[src/rtl/tdm_mux_4to1.sv]
// Four-channel time-division multiplexer feeding a serial 1-to-4 demux.
// A frame walks the enabled channels lowest-first; each slot lasts SLOT_LEN cycles.
module tdm_mux_4to1 #(
  parameter int unsigned SLOT_LEN = 1
) (
  input  logic       clk,
  input  logic       rst_n,
  input  logic       en,
  input  logic [3:0] I,
  input  logic [3:0] mask,
  output logic       d_out,
  output logic [1:0] sel,
  output logic       valid,
  output logic       frame_start,
  output logic [7:0] frame_cnt
);

  localparam int unsigned CH_N  = 4;
  localparam int unsigned SEL_W = 2;
  localparam int unsigned CNT_W = 4;
  localparam int unsigned FRM_W = 8;

  typedef enum logic {
    IDLE = 1'b0,
    SEND = 1'b1
  } state_t;

  state_t             state, state_nxt;
  logic [CH_N-1:0]    snap, snap_nxt;
  logic [CH_N-1:0]    msk, msk_nxt;
  logic [CNT_W-1:0]   slot_cnt, slot_cnt_nxt;
  logic [SEL_W-1:0]   sel_nxt;
  logic               d_out_nxt;
  logic               valid_nxt;
  logic               frame_start_nxt;
  logic [FRM_W-1:0]   frame_cnt_nxt;

  logic               start_ok;
  logic               slot_end;
  logic [SEL_W-1:0]   first_sel;
  logic               has_next;
  logic [SEL_W-1:0]   next_sel;
  logic               launch;
  logic               to_idle;

  // Lowest set bit of a channel mask (0 when the mask is empty).
  function automatic logic [SEL_W-1:0] low_bit(input logic [CH_N-1:0] m);
    logic [SEL_W-1:0] r;
    r = '0;
    for (int k = CH_N - 1; k >= 0; k--) begin
      if (m[k]) r = SEL_W'(k);
    end
    return r;
  endfunction

  // Next set bit strictly above s; MSB of the result flags whether one exists.
  function automatic logic [SEL_W:0] bit_above(input logic [CH_N-1:0] m,
                                               input logic [SEL_W-1:0] s);
    logic [SEL_W:0] r;
    r = '0;
    for (int k = CH_N - 1; k >= 0; k--) begin
      if (m[k] && (k > int'(s))) r = {1'b1, SEL_W'(k)};
    end
    return r;
  endfunction

  // Frame-boundary qualifiers and channel stepping.
  always_comb begin
    logic [SEL_W:0] nb;
    nb        = bit_above(msk, sel);
    start_ok  = en && (mask != '0);
    slot_end  = (slot_cnt == CNT_W'(SLOT_LEN - 1));
    first_sel = low_bit(mask);
    has_next  = nb[SEL_W];
    next_sel  = nb[SEL_W-1:0];
  end

  // Next-state and next-output logic.
  always_comb begin
    state_nxt       = state;
    snap_nxt        = snap;
    msk_nxt         = msk;
    slot_cnt_nxt    = slot_cnt;
    sel_nxt         = sel;
    d_out_nxt       = d_out;
    valid_nxt       = valid;
    frame_start_nxt = frame_start;
    frame_cnt_nxt   = frame_cnt;
    launch          = 1'b0;
    to_idle         = 1'b0;

    case (state)
      IDLE: begin
        if (start_ok) launch  = 1'b1;
        else          to_idle = 1'b1;
      end
      SEND: begin
        if (!slot_end) begin
          slot_cnt_nxt = slot_cnt + CNT_W'(1);
        end else if (has_next) begin
          slot_cnt_nxt    = '0;
          sel_nxt         = next_sel;
          d_out_nxt       = snap[next_sel];
          frame_start_nxt = 1'b0;
        end else begin
          frame_cnt_nxt = frame_cnt + FRM_W'(1);
          if (start_ok) launch  = 1'b1;
          else          to_idle = 1'b1;
        end
      end
      default: to_idle = 1'b1;
    endcase

    // New frame: snapshot inputs and open the lowest enabled slot.
    if (launch) begin
      state_nxt       = SEND;
      snap_nxt        = I;
      msk_nxt         = mask;
      slot_cnt_nxt    = '0;
      sel_nxt         = first_sel;
      d_out_nxt       = I[first_sel];
      valid_nxt       = 1'b1;
      frame_start_nxt = 1'b1;
    end

    // Quiet line between frames.
    if (to_idle) begin
      state_nxt       = IDLE;
      slot_cnt_nxt    = '0;
      sel_nxt         = '0;
      d_out_nxt       = 1'b0;
      valid_nxt       = 1'b0;
      frame_start_nxt = 1'b0;
    end
  end

  // FSM state register.
  always_ff @(posedge clk or negedge rst_n) begin
    if (!rst_n) state <= IDLE;
    else        state <= state_nxt;
  end

  // Snapshot, slot timer and registered outputs.
  always_ff @(posedge clk or negedge rst_n) begin
    if (!rst_n) begin
      snap        <= '0;
      msk         <= '0;
      slot_cnt    <= '0;
      sel         <= '0;
      d_out       <= 1'b0;
      valid       <= 1'b0;
      frame_start <= 1'b0;
      frame_cnt   <= '0;
    end else begin
      snap        <= snap_nxt;
      msk         <= msk_nxt;
      slot_cnt    <= slot_cnt_nxt;
      sel         <= sel_nxt;
      d_out       <= d_out_nxt;
      valid       <= valid_nxt;
      frame_start <= frame_start_nxt;
      frame_cnt   <= frame_cnt_nxt;
    end
  end

endmodule

[config.mk]
export PLATFORM = asap7
export DESIGN_NAME = tdm_mux_4to1
export DESIGN_NICKNAME = d
export VERILOG_FILES = /design/src/rtl/tdm_mux_4to1.sv
export SDC_FILE = /design/constraint.sdc
export NUM_CORES = 1
export LEC_CHECK = 0
export BUFFER_PORTS_ARGS = -buffer_cell BUFx4_ASAP7_75t_R
export CAP_MARGIN = 10
export CORE_MARGIN = 0.75
export CORE_UTILIZATION = 40
export CORNER = WC
export DETAILED_ROUTE_END_ITERATION = 12
export GPL_TIMING_DRIVEN = 0
export HOLD_SLACK_MARGIN = 2.0
export PLACE_DENSITY = 0.65
export SLEW_MARGIN = 10
export SYNTH_ARGS = -nofsm -noshare
export SYNTH_HDL_FRONTEND = slang
export SYNTH_SLANG_ARGS = --single-unit
[constraint.sdc]
# times in ps, capacitances in fF
create_clock -name clk -period 1060 [get_ports clk]
set_input_delay 212 -clock clk [delete_from_list [all_inputs] [get_ports clk]]
set_output_delay 212 -clock clk [all_outputs]
set_load 3 [all_outputs]
==> impl_metrics.toml <==
[placed_design]
post-place-ws_ps = 509
io_buffers = 23
hpwl_um = 258
gp_congestion = 0.512
post_dp_cell_area_um2 = 23.8

[cells_and_area]
area_growth_pct = 26.9
drive_gt1_share_pct = 35.2
stdcell_area_um2 = 24.1
nNetsFinal = 191
antennaDiodeCount = 0
fin_util_pct = 52.0

[die]
ioPinCount = 24
die_w_um = 8.38
die_h_um = 8.38
core-area_um2 = 46.3
start_util_pct = 40.9
rows = 25
die-area_um2 = 70.3

[synth]
synthTopCellsByCount = "DFFASRHQNx1 (24), INVx1 (16), AO21x1 (10), NAND2x1 (10), OA21x2 (9)"
yosys_warnings = 1
synth_flop_cell = "DFFASRHQNx1"
yosysMostFrequentCell = "DFFASRHQNx1"
syn_area_um2 = 19.0
synthCells = 129
synth_cell_type_count = 28
synthTopCellsByArea = "DFFASRHQNx1 (48%), OA21x2 (4.8%), AO21x1 (4.6%)"
synthArstFlopShare_pct = 100
postSynthAreaPerCell_um2 = 0.147
synth_top_area_share_pct = 48.0
synth.largest_area_cell = "DFFASRHQNx1"
ys_ff_latch = 24
ys_seq_area_share_pct = 48.0

[clocking]
post_cts_resized = 0
clk_pin_slew_ps = 64
postCtsSetupBuffers = 0
cts_htree_levels = 1
clk_latency_ps = 74
cts_made_buffers = 3
clock-sinks = 24
ctsLongestPathBuffers = 2
hold_buffers = 0
cts_tree = "built"
cts_root_buf = "BUFx2"

[pwr]
clkPwrFrac_pct = 8.2
totalPowerFinal_w = 0.000110
ir_drop_uv = 825
p_comb_share_pct = 57.0
p_leak_nw = 235
switching_share_pct = 39.2
powerDensity_nw_per_um2 = 4590
pwr-share-seq_pct = 34.8
p_int_w = 0.0000668
p_sw_w = 0.0000433

[global_route]
grt_pass1_vias = 1321
grt-ovfl-total = 0
track_usage_pct = 6.31
grt_pass1_wl_um = 560
grt_start_max_net_pins = 25

[sta]
max-slew-margin-rel_pct = 65.3
tightest_slew_ps = 111
skew_ps = 7.95
fmax_mhz = 1850
setup_ws_ps = 520
slew_viol_final = 0
period_share_pct = 51.0
finalHoldViolCount = 0
finalSetupViolCount = 0
rsz0062_at_grt = "false"
finalSetupTns_ps = 0
min_period_ps = 540

[flow_run]
drv_cap = 0

[setup_path]
endpoint_kind = "output port"
timing.rr.start = "slot_cnt[0]"
r2r_end = "frame_cnt[7]"
crit_start = "valid"
reg2reg_depth = 6
timing.critical_path.to = "valid"
cp.arrival_ps = 328
critical_path_class = "flop to output port"
crit_path_max_fanout = 7
cp.required_ps = 848
startpoint_type = "flop"
r2r_slack_ps = 562

[drt]
wl_per_cell_um = 1.42
drtIter0Drc = 52
final_antenna_net_count = 0
vias_per_cell = 5.71
firstDrtPassIters = 2
via_count = 1307
drc = 0
wirelength_um = 325

[status]
status = "finished, final reports clean"

[min_path]
hold_path.class = "flop to flop"
state kept, by name, indices dropped and copies added (netlist names):
signal and cells:
d_out 1, slot_cnt 4, frame_cnt 8, frame_start 1, valid 1, msk 3
sel 2, snap 4
per-stage QoR:
step / hold WS, ps / cells
2_1_floorplan: 98.7 / 152
3_3_place_gp: 101 / 225
3_5_place_dp: 102 / 225
4_1_cts: 99.9 / 229
5_1_grt: 106 / 229
6_report: 98.8 / 229
critical path, cell delays in order (launching register included):
cell and delay [ps]:
DFFASRHQNx1 99, BUFx2 49, INVx1 46, BUFx4 58
kinds of logic (layout without fill, tap and decap cells):
kind of cell | Yosys count | count (layout) | share of synthesized area, %
and+or+nand+nor | 39 | 39 | 18.5
AOI/OAI and AO/OA | 36 | 36 | 21.1
DFF | 24 | 24 | 48.0
buffers and inverters | 22 | 49 | 6.08
xor gates and xnor gates | 7 | 7 | 6.15
other | 1 | 24 | 0.231
area by class of cell:
class                      instances  area [um^2]
fill                             260         22.2
sequential                        24         9.10
multi-input combinational         82         8.66
timing repair buffer              23         2.35
tap                               50         1.46
tie                               24         1.05
inverter                          18        0.860
buffer                             4        0.292
clock buffer                       3        0.219
clock inverter                     1       0.0729
layer usage:
metal / track usage (%) / wire length (um) / up-vias
M2: 13.4 / 121 / 723
M5: 2.72 / 12 / 0
M4: 2.10 / 25 / 18
M3: 12.7 / 165 / 65
M7: 0 / 0 / -
M1: - / - / 501
M6: 0 / 0 / 0
power by group through the flow:
stage                     registers, W  logic (W)  clock network, W
final                        0.0000384  0.0000628        0.00000907
after global routing         0.0000390  0.0000663        0.00000997
after CTS                    0.0000384  0.0000632        0.00000923
after detailed placement     0.0000390  0.0000629                 0
after global placement       0.0000386  0.0000622                 0
after floorplan              0.0000379  0.0000490                 0
how the worst min path moves through the flow:
stage                      start            to  slack, ps  cells past startpoint
floorplan                snap[2]       snap[2]         99                      2
global placement    frame_cnt[7]  frame_cnt[7]        101                      2
detailed placement  frame_cnt[7]  frame_cnt[7]        102                      2
CTS                 frame_cnt[7]  frame_cnt[7]        100                      2
global route         frame_start   frame_start        106                      2
finish              frame_cnt[7]  frame_cnt[7]         99                      2
cells in the final DEF, fill, tap and decap left out, types with 2 or more instances in the layout:
| cell | n |
|---|---|
| AO32x1 | 2 |
| NAND2x1 | 10 |
| INVx1 | 16 |
| BUFx2 | 7 |
| BUFx4 | 23 |
| OR4x1 | 2 |
| OA21x2 | 9 |
| DFFASRHQNx1 | 24 |
| OR2x2 | 2 |
| OR3x1 | 7 |
| XNOR2x1 | 3 |
| XOR2x2 | 2 |
| AO21x1 | 10 |
| OAI21x1 | 6 |
| AND2x2 | 8 |
| TIEHIx1 | 24 |
| XNOR2x2 | 2 |
| OA211x2 | 4 |
| NOR2x1 | 6 |
| AND3x1 | 2 |
(Power assumes the default switching activity.)
